$ cat src/rtl/core_pkg.sv
// core_pkg: shared register-address types and the per-stage tracking record
// for the 8-register, 5-stage core.
package core_pkg;

  localparam int REG_AW = 3;

  typedef logic [REG_AW-1:0] reg_addr_t;

  // Per-stage record; EX carries every field, later stages a subset.
  typedef struct packed {
    reg_addr_t rs1;
    reg_addr_t rs2;
    reg_addr_t rd;
    logic      regwrite;
    logic      memread;
  } stage_t;

  localparam stage_t STAGE_NOP = '0;

  // A producer rd hits the ID sources; register 0 never counts as a producer.
  function automatic logic src_match(reg_addr_t prod_rd, reg_addr_t rs1,
                                     reg_addr_t rs2, logic uses_rs2);
    return (prod_rd != '0) && ((prod_rd == rs1) || (uses_rs2 && (prod_rd == rs2)));
  endfunction

endpackage

$ cat src/rtl/hazard_track_if.sv
// hazard_track_if: ID-stage inputs, memory wait and the tracked/hazard outputs
// exchanged between the core pipeline (master) and hazard_track (slave).
interface hazard_track_if
  import core_pkg::*;
#(
  parameter int CNT_W = 16
) ();

  reg_addr_t        rs1;
  reg_addr_t        rs2;
  reg_addr_t        rd;
  logic             RegWrite;
  logic             MemRead;
  logic             UsesRs2;
  logic             Branch;
  logic             mem_wait;

  reg_addr_t        rs1EX;
  reg_addr_t        rs2EX;
  reg_addr_t        rdEX;
  reg_addr_t        rdMEM;
  reg_addr_t        rdWB;
  logic             RegWriteEX;
  logic             RegWriteMEM;
  logic             RegWriteWB;
  logic             MemReadEX;
  logic             MemReadMEM;
  logic             stall;
  logic             bubble;
  logic [CNT_W-1:0] stall_cycles;

  modport master (
    output rs1, rs2, rd, RegWrite, MemRead, UsesRs2, Branch, mem_wait,
    input  rs1EX, rs2EX, rdEX, rdMEM, rdWB,
    input  RegWriteEX, RegWriteMEM, RegWriteWB, MemReadEX, MemReadMEM,
    input  stall, bubble, stall_cycles
  );

  modport slave (
    input  rs1, rs2, rd, RegWrite, MemRead, UsesRs2, Branch, mem_wait,
    output rs1EX, rs2EX, rdEX, rdMEM, rdWB,
    output RegWriteEX, RegWriteMEM, RegWriteWB, MemReadEX, MemReadMEM,
    output stall, bubble, stall_cycles
  );

endinterface

$ cat src/rtl/hazard_track_detect.sv
// hazard_detect: combinational load-use and branch-operand hazard terms.
// Optional macro BRANCH_STALL_EN enables the branch hazard; without it br_o=0.
module hazard_detect
  import core_pkg::*;
(
  input  stage_t    ex_i,
  input  reg_addr_t mem_rd_i,
  input  logic      mem_regwrite_i,
  input  logic      mem_memread_i,
  input  reg_addr_t rs1_i,
  input  reg_addr_t rs2_i,
  input  logic      uses_rs2_i,
  input  logic      branch_i,
  output logic      lu_o,
  output logic      br_o
);

  // A load in EX whose result an ID source needs cannot be forwarded in time.
  assign lu_o = ex_i.memread & ex_i.regwrite &
                src_match(ex_i.rd, rs1_i, rs2_i, uses_rs2_i);

`ifdef BRANCH_STALL_EN
  // Branches compare in ID: any producer in EX, or a load still in MEM, must
  // advance one more stage before its value can reach the comparator.
  assign br_o = branch_i &
                ((ex_i.regwrite & src_match(ex_i.rd, rs1_i, rs2_i, uses_rs2_i)) |
                 (mem_memread_i & mem_regwrite_i &
                  src_match(mem_rd_i, rs1_i, rs2_i, uses_rs2_i)));
`else
  // Branch operands are scheduled far enough from producers by the toolchain.
  assign br_o = 1'b0;
  wire unused_br_inputs = &{1'b0, branch_i, mem_rd_i, mem_regwrite_i, mem_memread_i};
`endif

endmodule

$ cat src/rtl/hazard_track.sv
// hazard_track: EX/MEM/WB register-address tracker with load-use (and
// optional branch, macro BRANCH_STALL_EN) stall/bubble generation, a memory
// wait freeze and a saturating stall-cycle counter.
module hazard_track
  import core_pkg::*;
#(
  parameter int CNT_W = 16
) (
  input  logic           clk,
  input  logic           reset,
  hazard_track_if.slave  bus
);

  stage_t           ex_q, ex_d;
  reg_addr_t        mem_rd_q, mem_rd_d;
  logic             mem_rw_q, mem_rw_d;
  logic             mem_mr_q, mem_mr_d;
  reg_addr_t        wb_rd_q, wb_rd_d;
  logic             wb_rw_q, wb_rw_d;
  logic [CNT_W-1:0] cnt_q, cnt_d;
  stage_t           id_s;
  logic             lu, br;
  logic             stall_s, bubble_s;

  hazard_detect u_detect (
    .ex_i           (ex_q),
    .mem_rd_i       (mem_rd_q),
    .mem_regwrite_i (mem_rw_q),
    .mem_memread_i  (mem_mr_q),
    .rs1_i          (bus.rs1),
    .rs2_i          (bus.rs2),
    .uses_rs2_i     (bus.UsesRs2),
    .branch_i       (bus.Branch),
    .lu_o           (lu),
    .br_o           (br)
  );

  // Advance mode: freeze beats hazard bubble beats normal shift.
  always_comb begin
    id_s     = '{rs1: bus.rs1, rs2: bus.rs2, rd: bus.rd,
                 regwrite: bus.RegWrite, memread: bus.MemRead};
    ex_d     = ex_q;
    mem_rd_d = mem_rd_q;
    mem_rw_d = mem_rw_q;
    mem_mr_d = mem_mr_q;
    wb_rd_d  = wb_rd_q;
    wb_rw_d  = wb_rw_q;
    cnt_d    = cnt_q;
    stall_s  = 1'b0;
    bubble_s = 1'b0;
    if (bus.mem_wait) begin
      stall_s = 1'b1;
    end else begin
      mem_rd_d = ex_q.rd;
      mem_rw_d = ex_q.regwrite;
      mem_mr_d = ex_q.memread;
      wb_rd_d  = mem_rd_q;
      wb_rw_d  = mem_rw_q;
      if (lu | br) begin
        stall_s  = 1'b1;
        bubble_s = 1'b1;
        ex_d     = STAGE_NOP;
      end else begin
        ex_d = id_s;
      end
    end
    if (stall_s && (cnt_q != '1)) begin
      cnt_d = cnt_q + CNT_W'(1);
    end
  end

  // Stage registers and stall counter.
  always_ff @(posedge clk) begin
    if (reset) begin
      ex_q     <= STAGE_NOP;
      mem_rd_q <= '0;
      mem_rw_q <= 1'b0;
      mem_mr_q <= 1'b0;
      wb_rd_q  <= '0;
      wb_rw_q  <= 1'b0;
      cnt_q    <= '0;
    end else begin
      ex_q     <= ex_d;
      mem_rd_q <= mem_rd_d;
      mem_rw_q <= mem_rw_d;
      mem_mr_q <= mem_mr_d;
      wb_rd_q  <= wb_rd_d;
      wb_rw_q  <= wb_rw_d;
      cnt_q    <= cnt_d;
    end
  end

  assign bus.rs1EX        = ex_q.rs1;
  assign bus.rs2EX        = ex_q.rs2;
  assign bus.rdEX         = ex_q.rd;
  assign bus.RegWriteEX   = ex_q.regwrite;
  assign bus.MemReadEX    = ex_q.memread;
  assign bus.rdMEM        = mem_rd_q;
  assign bus.RegWriteMEM  = mem_rw_q;
  assign bus.MemReadMEM   = mem_mr_q;
  assign bus.rdWB         = wb_rd_q;
  assign bus.RegWriteWB   = wb_rw_q;
  assign bus.stall        = stall_s;
  assign bus.bubble       = bubble_s;
  assign bus.stall_cycles = cnt_q;

endmodule

$ cat src/flat_wrapper.sv
// flat-port wrapper written by rule: the top's interface ports become plain ports
module hazard_track_flat import core_pkg::*;
#(
  parameter int CNT_W = 16
)
  (clk, reset, bus_rs1, bus_rs2, bus_rd, bus_RegWrite, bus_MemRead, bus_UsesRs2, bus_Branch, bus_mem_wait, bus_rs1EX, bus_rs2EX, bus_rdEX, bus_rdMEM, bus_rdWB, bus_RegWriteEX, bus_RegWriteMEM, bus_RegWriteWB, bus_MemReadEX, bus_MemReadMEM, bus_stall, bus_bubble, bus_stall_cycles);
  hazard_track_if #(.CNT_W(CNT_W)) bus_i ();
  input  logic clk;
  input  logic reset;
  input wire logic [$bits(bus_i.rs1)-1:0] bus_rs1;
  input wire logic [$bits(bus_i.rs2)-1:0] bus_rs2;
  input wire logic [$bits(bus_i.rd)-1:0] bus_rd;
  input wire logic [$bits(bus_i.RegWrite)-1:0] bus_RegWrite;
  input wire logic [$bits(bus_i.MemRead)-1:0] bus_MemRead;
  input wire logic [$bits(bus_i.UsesRs2)-1:0] bus_UsesRs2;
  input wire logic [$bits(bus_i.Branch)-1:0] bus_Branch;
  input wire logic [$bits(bus_i.mem_wait)-1:0] bus_mem_wait;
  output wire logic [$bits(bus_i.rs1EX)-1:0] bus_rs1EX;
  output wire logic [$bits(bus_i.rs2EX)-1:0] bus_rs2EX;
  output wire logic [$bits(bus_i.rdEX)-1:0] bus_rdEX;
  output wire logic [$bits(bus_i.rdMEM)-1:0] bus_rdMEM;
  output wire logic [$bits(bus_i.rdWB)-1:0] bus_rdWB;
  output wire logic [$bits(bus_i.RegWriteEX)-1:0] bus_RegWriteEX;
  output wire logic [$bits(bus_i.RegWriteMEM)-1:0] bus_RegWriteMEM;
  output wire logic [$bits(bus_i.RegWriteWB)-1:0] bus_RegWriteWB;
  output wire logic [$bits(bus_i.MemReadEX)-1:0] bus_MemReadEX;
  output wire logic [$bits(bus_i.MemReadMEM)-1:0] bus_MemReadMEM;
  output wire logic [$bits(bus_i.stall)-1:0] bus_stall;
  output wire logic [$bits(bus_i.bubble)-1:0] bus_bubble;
  output wire logic [$bits(bus_i.stall_cycles)-1:0] bus_stall_cycles;
  assign bus_i.rs1 = bus_rs1;
  assign bus_i.rs2 = bus_rs2;
  assign bus_i.rd = bus_rd;
  assign bus_i.RegWrite = bus_RegWrite;
  assign bus_i.MemRead = bus_MemRead;
  assign bus_i.UsesRs2 = bus_UsesRs2;
  assign bus_i.Branch = bus_Branch;
  assign bus_i.mem_wait = bus_mem_wait;
  assign bus_rs1EX = bus_i.rs1EX;
  assign bus_rs2EX = bus_i.rs2EX;
  assign bus_rdEX = bus_i.rdEX;
  assign bus_rdMEM = bus_i.rdMEM;
  assign bus_rdWB = bus_i.rdWB;
  assign bus_RegWriteEX = bus_i.RegWriteEX;
  assign bus_RegWriteMEM = bus_i.RegWriteMEM;
  assign bus_RegWriteWB = bus_i.RegWriteWB;
  assign bus_MemReadEX = bus_i.MemReadEX;
  assign bus_MemReadMEM = bus_i.MemReadMEM;
  assign bus_stall = bus_i.stall;
  assign bus_bubble = bus_i.bubble;
  assign bus_stall_cycles = bus_i.stall_cycles;
  hazard_track #(.CNT_W(CNT_W)) u_core (.clk(clk), .reset(reset), .bus(bus_i));
endmodule
$ cat config.mk
export PLATFORM = ihp-sg13g2
export DESIGN_NAME = hazard_track_flat
export DESIGN_NICKNAME = d
export VERILOG_FILES = /design/src/rtl/core_pkg.sv /design/src/rtl/hazard_track_if.sv /design/src/rtl/hazard_track_detect.sv /design/src/rtl/hazard_track.sv /design/src/flat_wrapper.sv
export SDC_FILE = /design/constraint.sdc
export NUM_CORES = 1
export LEC_CHECK = 0
export ABC_AREA = 1
export BUFFER_PORTS_ARGS = -buffer_cell sg13g2_buf_2
export CORE_MARGIN = 20
export CORE_UTILIZATION = 32
export DETAILED_ROUTE_END_ITERATION = 7
export GPL_TIMING_DRIVEN = 0
export PLACE_DENSITY = 0.57
export SLEW_MARGIN = 20
export SYNTH_ARGS = -nofsm -noshare
export SYNTH_HDL_FRONTEND = slang
export SYNTH_HIERARCHICAL = 1
export SYNTH_SLANG_ARGS = --single-unit
$ cat constraint.sdc
create_clock -name clk -period 3.35 [get_ports clk]
set_clock_uncertainty 0.1 [all_clocks]
set_input_delay 0.67 -clock clk [delete_from_list [all_inputs] [get_ports clk]]
set_output_delay 0.67 -clock clk [all_outputs]
set_load 0.02 [all_outputs]
==> flow_summary.ini, run 1 <==
[setup_path]
crit_type = primary input to output pin
cp.arrival_ns = 1.58
worstPathMaxFanout = 8
cp_data_required_time_ns = 2.58
setup.worst_path.start_class = primary input
end_kind = output pin

[yosys]
yosysSeqAreaShare_pct = 52.8
ys_warn_count = 5
post_synth.cell_area_avg_sq_um = 15.7
netlist_instances = 212
ys_ff_latch = 36
synth_cell_type_count = 24
netlist_area_sq_um = 3340

[finish]
drive_gt1_share_pct = 22.1
antennaDiodeCount = 0
fin_nets = 335
stdcell_area_sq_um = 4280
area_growth_pct = 28.2

[run_status]
status = finished clean

[timing]
worstMarginPinSlew_ns = 0.260
finalWorstSetupSlack_ns = 0.998
finalSetupTns_ns = 0
min_period_ns = 2.35
drv_slew = 0
drv_fanout = 0
holdWs_ns = 0.198
rsz0062_at_grt = false
final-setup-viol-count = 0
min_period_over_period_pct = 70.2
slew-limit-headroom_pct = 89.6
max_freq_mhz = 425
finalHoldViolCount = 0

[clock_tree]
cts_buffer_depth = 2
cts_resized = 0
cts_setup_buffers = 0
cts_sinks = 36
clk_pin_slew_ns = 0.04
cts_tree = done
clock_latency_ns = 0.23
cts_hold_buf = 0
root_buffer = buf_4
h-tree-depth = 3
numCtsBuffers = 9

[floorplanning]
core_region_area_sq_um = 10000
io_pins = 54
start_util_pct = 33.4
die_h_um = 142
std_cell_rows = 26
die_w_um = 142
die_area_sq_um = 20200
tap_cells = 0

[global_routing]
grt_pass1_vias = 1689
grt-ovfl-total = 0
grt_pass1_wl_um = 11000
grt_max_degree = 9
track_usage_pct = 5.06
antenna_found_initial = 0

[drt]
num_vias = 1598
wl_um = 6940
viasPerCell = 4.98
drtAntennaViolNets = 0
drc = 0
first_iter_violations = 89
wl_per_cell_um = 21.6
dr.pass1.iters = 4

[placed_design]
gp_congestion = 0.481
place_hpwl_um = 5480
dp_slack_ns = 0.988
numPortBuffers = 50
dpl_cell_area_sq_um = 4130

[hold_path]
hold_path.class = flop to flop

[flow_run]
cap_violations = 0

[power_and_ir_drop]
vdd_drop_max_mv = 1.68
power_uw = 905
power_density_nw_per_um2 = 212
p_leak_nw = 371
## cell usage after synthesis
master	n	area share [%]
buf_2	1	0.27
tielo	1	0.22
nand2_2	4	1.3
inv_1	17	2.8
nor3_1	1	0.27
nor2b_1	2	0.54
dfrbpq_1	36	53
xor2_1	3	1.3
nand4_1	2	0.65
buf_1	8	1.7
nand2b_1	2	0.54
a21oi_1	15	4.1
inv_2	1	0.22
nor2_1	34	7.4
nor3_2	3	1.5
o21ai_1	12	3.3
nand2_1	24	5.2
a21oi_2	1	0.43
xnor2_1	14	6.1
nand3b_1	1	0.38
a22oi_1	11	3.6
nand3_1	16	4.3
tiehi	1	0.22
buf_4	2	0.87
## stage by stage
step / cells / utilization [%]
detailed placement: 308 / 41.3
floorplan: 247 / -
finish: 321 / 42.8
global placement: 297 / 40.5
global route: 321 / 42.8
CTS: 321 / 42.8
## layout by cell type (no fill, tap or decap), drive strengths merged, types with 11 or more instances in the layout
cell	netlist	final
inv	18	22
a21oi	16	16
o21ai	12	12
nand2	28	28
tiehi	1	36
a22oi	11	11
nor2	34	34
buf	11	81
nand3	16	16
dfrbpq	36	36
xnor2	14	14
## report_power, final
group          switching, mW  internal (mW)
combinational         0.0524         0.0341
sequential           0.00993          0.604
clock                  0.103          0.102
## worst max-delay path: stages
cell	delay, ns
buf_2	0.07
xor2_1	0.09
nor2_1	0.07
nand2_1	0.07
a21oi_2	0.07
nor2_1	0.07
nand2_2	0.05
buf_1	0.18
buf_2	0.14
buf_2	0.11
## worst paths after layout
kind | startpoint | endpoint | slack [ns] | cells after the start
worst min-delay path | u_core/bus.MemReadMEM | u_core/bus.MemReadMEM | 0.20 | 2
worst max register to register | u_core/bus.stall_cycles[1] | u_core/bus.stall_cycles[8] | 1.06 | 12
worst max-delay path | bus_rs2[2] | bus_stall | 1.0 | 10
worst min register to register | u_core/bus.MemReadMEM | u_core/bus.MemReadMEM | 0.20 | 2
## logic make-up after synthesis
| logic type | after synthesis | share of synthesized area [%] |
|---|---|---|
| AO/OA/AOI/OAI | 39 | 11.3 |
| XOR/XNOR | 17 | 7.39 |
| buffers and inverters | 29 | 5.87 |
| flip-flops | 36 | 52.8 |
| other | 2 | 0.435 |
| AND/OR/NAND/NOR | 89 | 22.1 |
## state kept, by name, indices dropped and copies added, names as in the netlist
name / flops
u_core/bus.rdWB: 3
u_core/bus.MemReadEX: 1
u_core/bus.MemReadMEM: 1
u_core/bus.rs1EX: 3
u_core/bus.RegWriteWB: 1
u_core/bus.RegWriteEX: 1
u_core/bus.rdMEM: 3
u_core/bus.rdEX: 3
u_core/bus.RegWriteMEM: 1
u_core/bus.rs2EX: 3
u_core/bus.stall_cycles: 16
## metal layers
layer | track usage (%) | part of all wire, % | wire [um]
Metal5 | 0 | 0 | 0
Metal2 | 13.3 | 57 | 3920
Metal3 | 7.66 | 43 | 2950
Metal4 | 0 | 0.85 | 59
## cell type report
class                      instances  area, sq um
tie                               37          269
buffer                            11         96.2
clock inverter                     4         21.8
timing repair buffer              61          533
sequential                        36         1760
fill                             643         5720
multi-input combinational        145         1360
inverter                          18         99.8
clock buffer                       9          131
Power figures use the tool's default switching activity.
==> inputs of run 2 (changes only) <==
- ABC_AREA: 1 -> 0
- clock period: 3.35 -> 2.4 ns (I/O delays scaled with it)
==> flow_summary.ini, run 2 <==
[clock_tree]
numCtsBuffers = 9
cts_tree = done
cts_resized = 0
cts_setup_buffers = 0
cts_hold_buf = 0
h-tree-depth = 3
cts_buffer_depth = 2
clock_latency_ns = 0.22
cts_sinks = 36
clk_pin_slew_ns = 0.04
root_buffer = buf_4

[timing]
min_period_over_period_pct = 78.4
rsz0062_at_grt = false
final-setup-viol-count = 0
worstMarginPinSlew_ns = 0.316
drv_fanout = 0
min_period_ns = 1.88
drv_slew = 0
holdWs_ns = 0.196
finalHoldViolCount = 0
slew-limit-headroom_pct = 87.4
finalSetupTns_ns = 0
max_freq_mhz = 531

[yosys]
yosysSeqAreaShare_pct = 55.1
synth_common_cells = dfrbpq_1 (36), a21oi_1 (24), nor2_1 (24)
synth_cell_type_count = 27
synth_top_area_share_pct = 55.1
synth_area_leaders = dfrbpq_1 (55%), a21oi_1 (6.8%), nor2_1 (5.4%)
netlist_area_sq_um = 3200
post_synth.cell_area_avg_sq_um = 17.0
synth_ff_type = dfrbpq_1
ys_ff_latch = 36
synth.most_common_cell = dfrbpq_1
netlist_instances = 188
ys_warn_count = 5
synth_top_cell_by_area = dfrbpq_1

[drt]
num_vias = 1520
viasPerCell = 5.14
first_iter_violations = 37
drtAntennaViolNets = 0
dr.pass1.iters = 4
wl_per_cell_um = 22.8
wl_um = 6750
drc = 0

[setup_path]
path_delay_family = simple AND/OR/NAND/NOR gates
max_stage_delay_ns = 0.29
cp.arrival_ns = 1.30
cp_data_required_time_ns = 1.82
crit_chain = buf_2, xnor2_1, nand4_1, a21oi_1, nor3_2, inv_4, buf_2
crit_top_cell = buf_2
slowest_stage = nor3_2
crit_type = primary input to output pin
r2r_setup_slack_ns = 0.66
critPathCapture = bus_stall
worstPathMaxFanout = 7
worst-path-buf-inv = 3
crit_start = bus_rs2[0]
worst-path-stages = 7
r2r_cells = 8
setup.worst_path.start_class = primary input
end_kind = output pin
reg2reg_from = u_core/bus.rdEX[1]
r2r-end = u_core/bus.stall_cycles[11]

[floorplanning]
die_h_um = 140
io_pins = 54
start_util_pct = 34.1
std_cell_rows = 25
tap_cells = 0
die_area_sq_um = 19600
core_region_area_sq_um = 9390
die_w_um = 140

[finish]
largest_reg_flops = 16
fin_nets = 310
seq_area_sq_um = 1760
fillCellCount = 602
layout_common_cells = buf_2 (51), dfrbpq_1 (36), tiehi (36)
stdcell_area_sq_um = 4130
antennaDiodeCount = 0
mostFrequentLayoutCell = buf_2
area_growth_pct = 29.2
final_cells = 296
multiInputGateArea_sq_um = 1310
drive_gt1_share_pct = 22.3

[placed_design]
dpl_cell_area_sq_um = 3980
numPortBuffers = 51
gp_congestion = 0.504
place_hpwl_um = 5300
post-place-cells = 283

[global_routing]
grt-ovfl-total = 0
grt_max_degree = 9
metal4_usage_pct = 0
antenna_found_initial = 0
grt_pass1_vias = 1593
grt_use_metal2_pct = 13.0
track_usage_pct = 4.96
grt-busiest-layer = Metal2
use_metal3_pct = 7.56
grt_pass1_wl_um = 10500

[power_and_ir_drop]
power_mw = 1.19
power_density_nw_per_um2 = 288
p_leak_nw = 340
vdd_drop_max_mv = 1.66

[run_status]
status = finished clean

[hold_path]
hold_path.class = flop to flop
min_from = u_core/bus.rdWB[0]

[flow_run]
cap_violations = 0
==> run 2: stage by stage <==
stage	setup WS, ns	utilization (%)
final	0.518	44.0
after global routing	0.440	44.0
after CTS	0.522	44.0
after detailed placement	0.410	42.4
after global placement	0.424	41.7
after floorplan	0.656	-
==> run 2: kinds of logic after synthesis <==
family	count (synthesis)	share of synthesized area [%]
and+or+nand+nor	83	23.5
AOI/OAI and AO/OA	41	12.5
DFF	36	55.1
buffers and inverters	16	3.40
xor gates and xnor gates	6	2.72
muxes	4	2.27
other	2	0.454
==> run 2: worst min-delay path, delay by kind of cell, from the launching register on <==
kind | cells | cell delay, ns
flip-flops | 1 | 0.18
AO/OA/AOI/OAI | 1 | 0.05
AND/OR/NAND/NOR | 1 | 0.03
==> run 2: where the power goes <==
part	switching (mW)	total [mW]	internal (mW)
sequential	0.00779	0.833	0.825
combinational	0.0450	0.0740	0.0289
clock	0.143	0.285	0.142
==> run 2: how the worst min path moves through the flow <==
stage	to	slack (ns)	cells after the start
3_5_place_dp	u_core/bus.rdWB[0]	0.19	2
6_report	u_core/bus.rdWB[0]	0.20	2
4_1_cts	u_core/bus.rdWB[0]	0.20	2
2_1_floorplan	u_core/bus.rdWB[0]	0.23	2
3_3_place_gp	u_core/bus.rdWB[0]	0.19	2
5_1_grt	u_core/bus.rdWB[1]	0.22	2
==> run 2: final cells by class <==
cell class | count | area share (%)
multi-input combinational | 134 | 31.7
timing repair buffer | 60 | 12.8
tie | 37 | 6.50
clock buffer | 9 | 3.16
clock inverter | 4 | 0.527
inverter | 7 | 1.05
buffer | 9 | 1.58
sequential | 36 | 42.7
==> run 2: layer usage <==
layer	routed length (um)	up-vias
Metal1	-	860
Metal2	3710	655
Metal3	2980	5
Metal4	60	0
Metal5	0	-
==> inputs of run 3 (changes only) <==
- PLACE_DENSITY: 0.57 -> 0.59
- clock period: 2.4 -> 1.6 ns (I/O delays scaled with it)
==> flow_summary.ini, run 3 (synthesized netlist as in run 2, its figures left out) <==
[floorplanning]
core_region_area_sq_um = 9390
die_w_um = 140
die_area_sq_um = 19600
die_h_um = 140
std_cell_rows = 25
io_pins = 54
start_util_pct = 34.1
tap_cells = 0

[setup_path]
max_stage_delay_ns = 0.22
worstPathMaxFanout = 6
setup.worst_path.start_class = flop
crit_type = flop to output pin
cp_data_required_time_ns = 1.18
slowest_stage = dfrbpq_2
end_kind = output pin
crit_chain = or3_2, nand3_1, a21oi_2, nor3_2, inv_4, buf_8
cp.arrival_ns = 1.08
r2r_setup_slack_ns = 0.1

[timing]
slew-limit-headroom_pct = 88.3
drv_fanout = 0
finalSetupTns_ns = 0
rsz0062_at_grt = false
max_freq_mhz = 666
min_period_over_period_pct = 93.9
min_period_ns = 1.50
finalWorstSetupSlack_ns = 0.0980
final-setup-viol-count = 0
drv_slew = 0
holdWs_ns = 0.169
worstMarginPinSlew_ns = 0.293
finalHoldViolCount = 0

[finish]
largest_reg_flops = 16
fin_util_pct = 46.0
drive_gt1_share_pct = 24.7
antennaDiodeCount = 0
layout_common_cells = buf_2 (53), tiehi (36), dfrbpq_1 (33)
area_growth_pct = 34.9
fillCellCount = 591
fin_nets = 326
mostFrequentLayoutCell = buf_2

[power_and_ir_drop]
power_frac_comb_pct = 6.6
p_leak_nw = 331
vdd_drop_max_mv = 2.98
seq_power_share_pct = 69.7
sw_frac_of_total_pct = 16.3
clock_power_share_pct = 23.7
p_sw_uw = 292
power_density_nw_per_um2 = 415
power_mw = 1.79
internal-power_mw = 1.50

[placed_design]
dp_slack_ns = -0.250
gp_congestion = 0.494
place_hpwl_um = 5230
numPortBuffers = 51

[global_routing]
grt_max_degree = 9
grt_pass1_wl_um = 10600
track_usage_pct = 4.95
grt-ovfl-total = 0
grt_pass1_vias = 1659
antenna_found_initial = 0

[clock_tree]
clock_latency_ns = 0.22
cts_tree = done
cts_sinks = 36
clk_pin_slew_ns = 0.04
h-tree-depth = 3
numCtsBuffers = 9
root_buffer = buf_4
cts_buffer_depth = 2

[drt]
dr.pass1.iters = 4
drc = 0
viasPerCell = 5.20
first_iter_violations = 74
drtAntennaViolNets = 0
num_vias = 1623
wl_um = 6870
wl_per_cell_um = 22.0

[hold_path]
hold_path.class = primary input to flop

[run_status]
status = finished clean

[flow_run]
cap_violations = 0
==> run 3: changes by cell type in the layout (fill, tap and decap cells not counted), moves of 2 or more <==
cell	previous run	this run
nor4_1	2	0
dfrbpq_2	0	3
buf_1	18	30
nor4_2	0	2
dfrbpq_1	36	33
buf_2	51	53
==> run 3: area by class of cell <==
class	count	area (sq um)	share of cell area [%]
Sequential cell	36	1770	41.0
Inverter	7	43.5	1.01
Buffer	9	65.3	1.51
Timing Repair Buffer	76	671	15.6
Clock buffer	9	131	3.03
Tie cell	37	269	6.22
Multi-Input combinational cell	134	1350	31.2
Clock inverter	4	21.8	0.504
==> run 3: power groups by stage <==
stage | clock network (mW) | registers [mW] | logic [mW]
6_report | 0.425 | 1.25 | 0.118
5_1_grt | 0.479 | 1.25 | 0.132
4_1_cts | 0.446 | 1.25 | 0.114
3_5_place_dp | 0 | 1.26 | 0.111
3_3_place_gp | 0 | 1.26 | 0.106
2_1_floorplan | 0 | 1.27 | 0.0542
==> run 3: through the flow <==
step           cells  area, sq um
6_report         312         4320
4_1_cts          301         4180
3_3_place_gp     274         3920
5_1_grt          312         4320
3_5_place_dp     283         3980
2_1_floorplan    223         3450
==> run 3: metal layers <==
metal	part of all wire (%)	wire, um	global-route usage [%]	vias up
Metal2	55	3780	12.6	717
Metal3	44	3060	7.81	12
Metal1	-	-	-	894
Metal5	0	0	0	-
Metal4	0.51	35	0	0
==> run 3: final timing paths <==
check             cells after the start                from                          end
setup / recovery                      6  u_core/bus.rdEX[0]                    bus_stall
hold / removal                        2               reset  u_core/bus.stall_cycles[13]
setup reg to reg                     10  u_core/bus.rdEX[1]   u_core/bus.stall_cycles[6]
hold reg to reg                       2  u_core/bus.rdWB[0]           u_core/bus.rdWB[0]
==> run 3: critical path: cells and delay by family, from the launching register on <==
family                 cells  cell delay (ns)
AOI/OAI and AO/OA          1             0.04
DFF                        1             0.22
buffers and inverters      2             0.16
and+or+nand+nor            3             0.44
==> run 3: repair_timing <==
action | in CTS | in global routing
gates cloned | 0 | 0
endpoints found under the hold margin | 0 | 0
hold buffers | 0 | 0
endpoints found under the setup margin | 8 | 22
pin swaps | 2 | 3
gates resized for setup | 2 | 8
setup buffers | 5 | 11
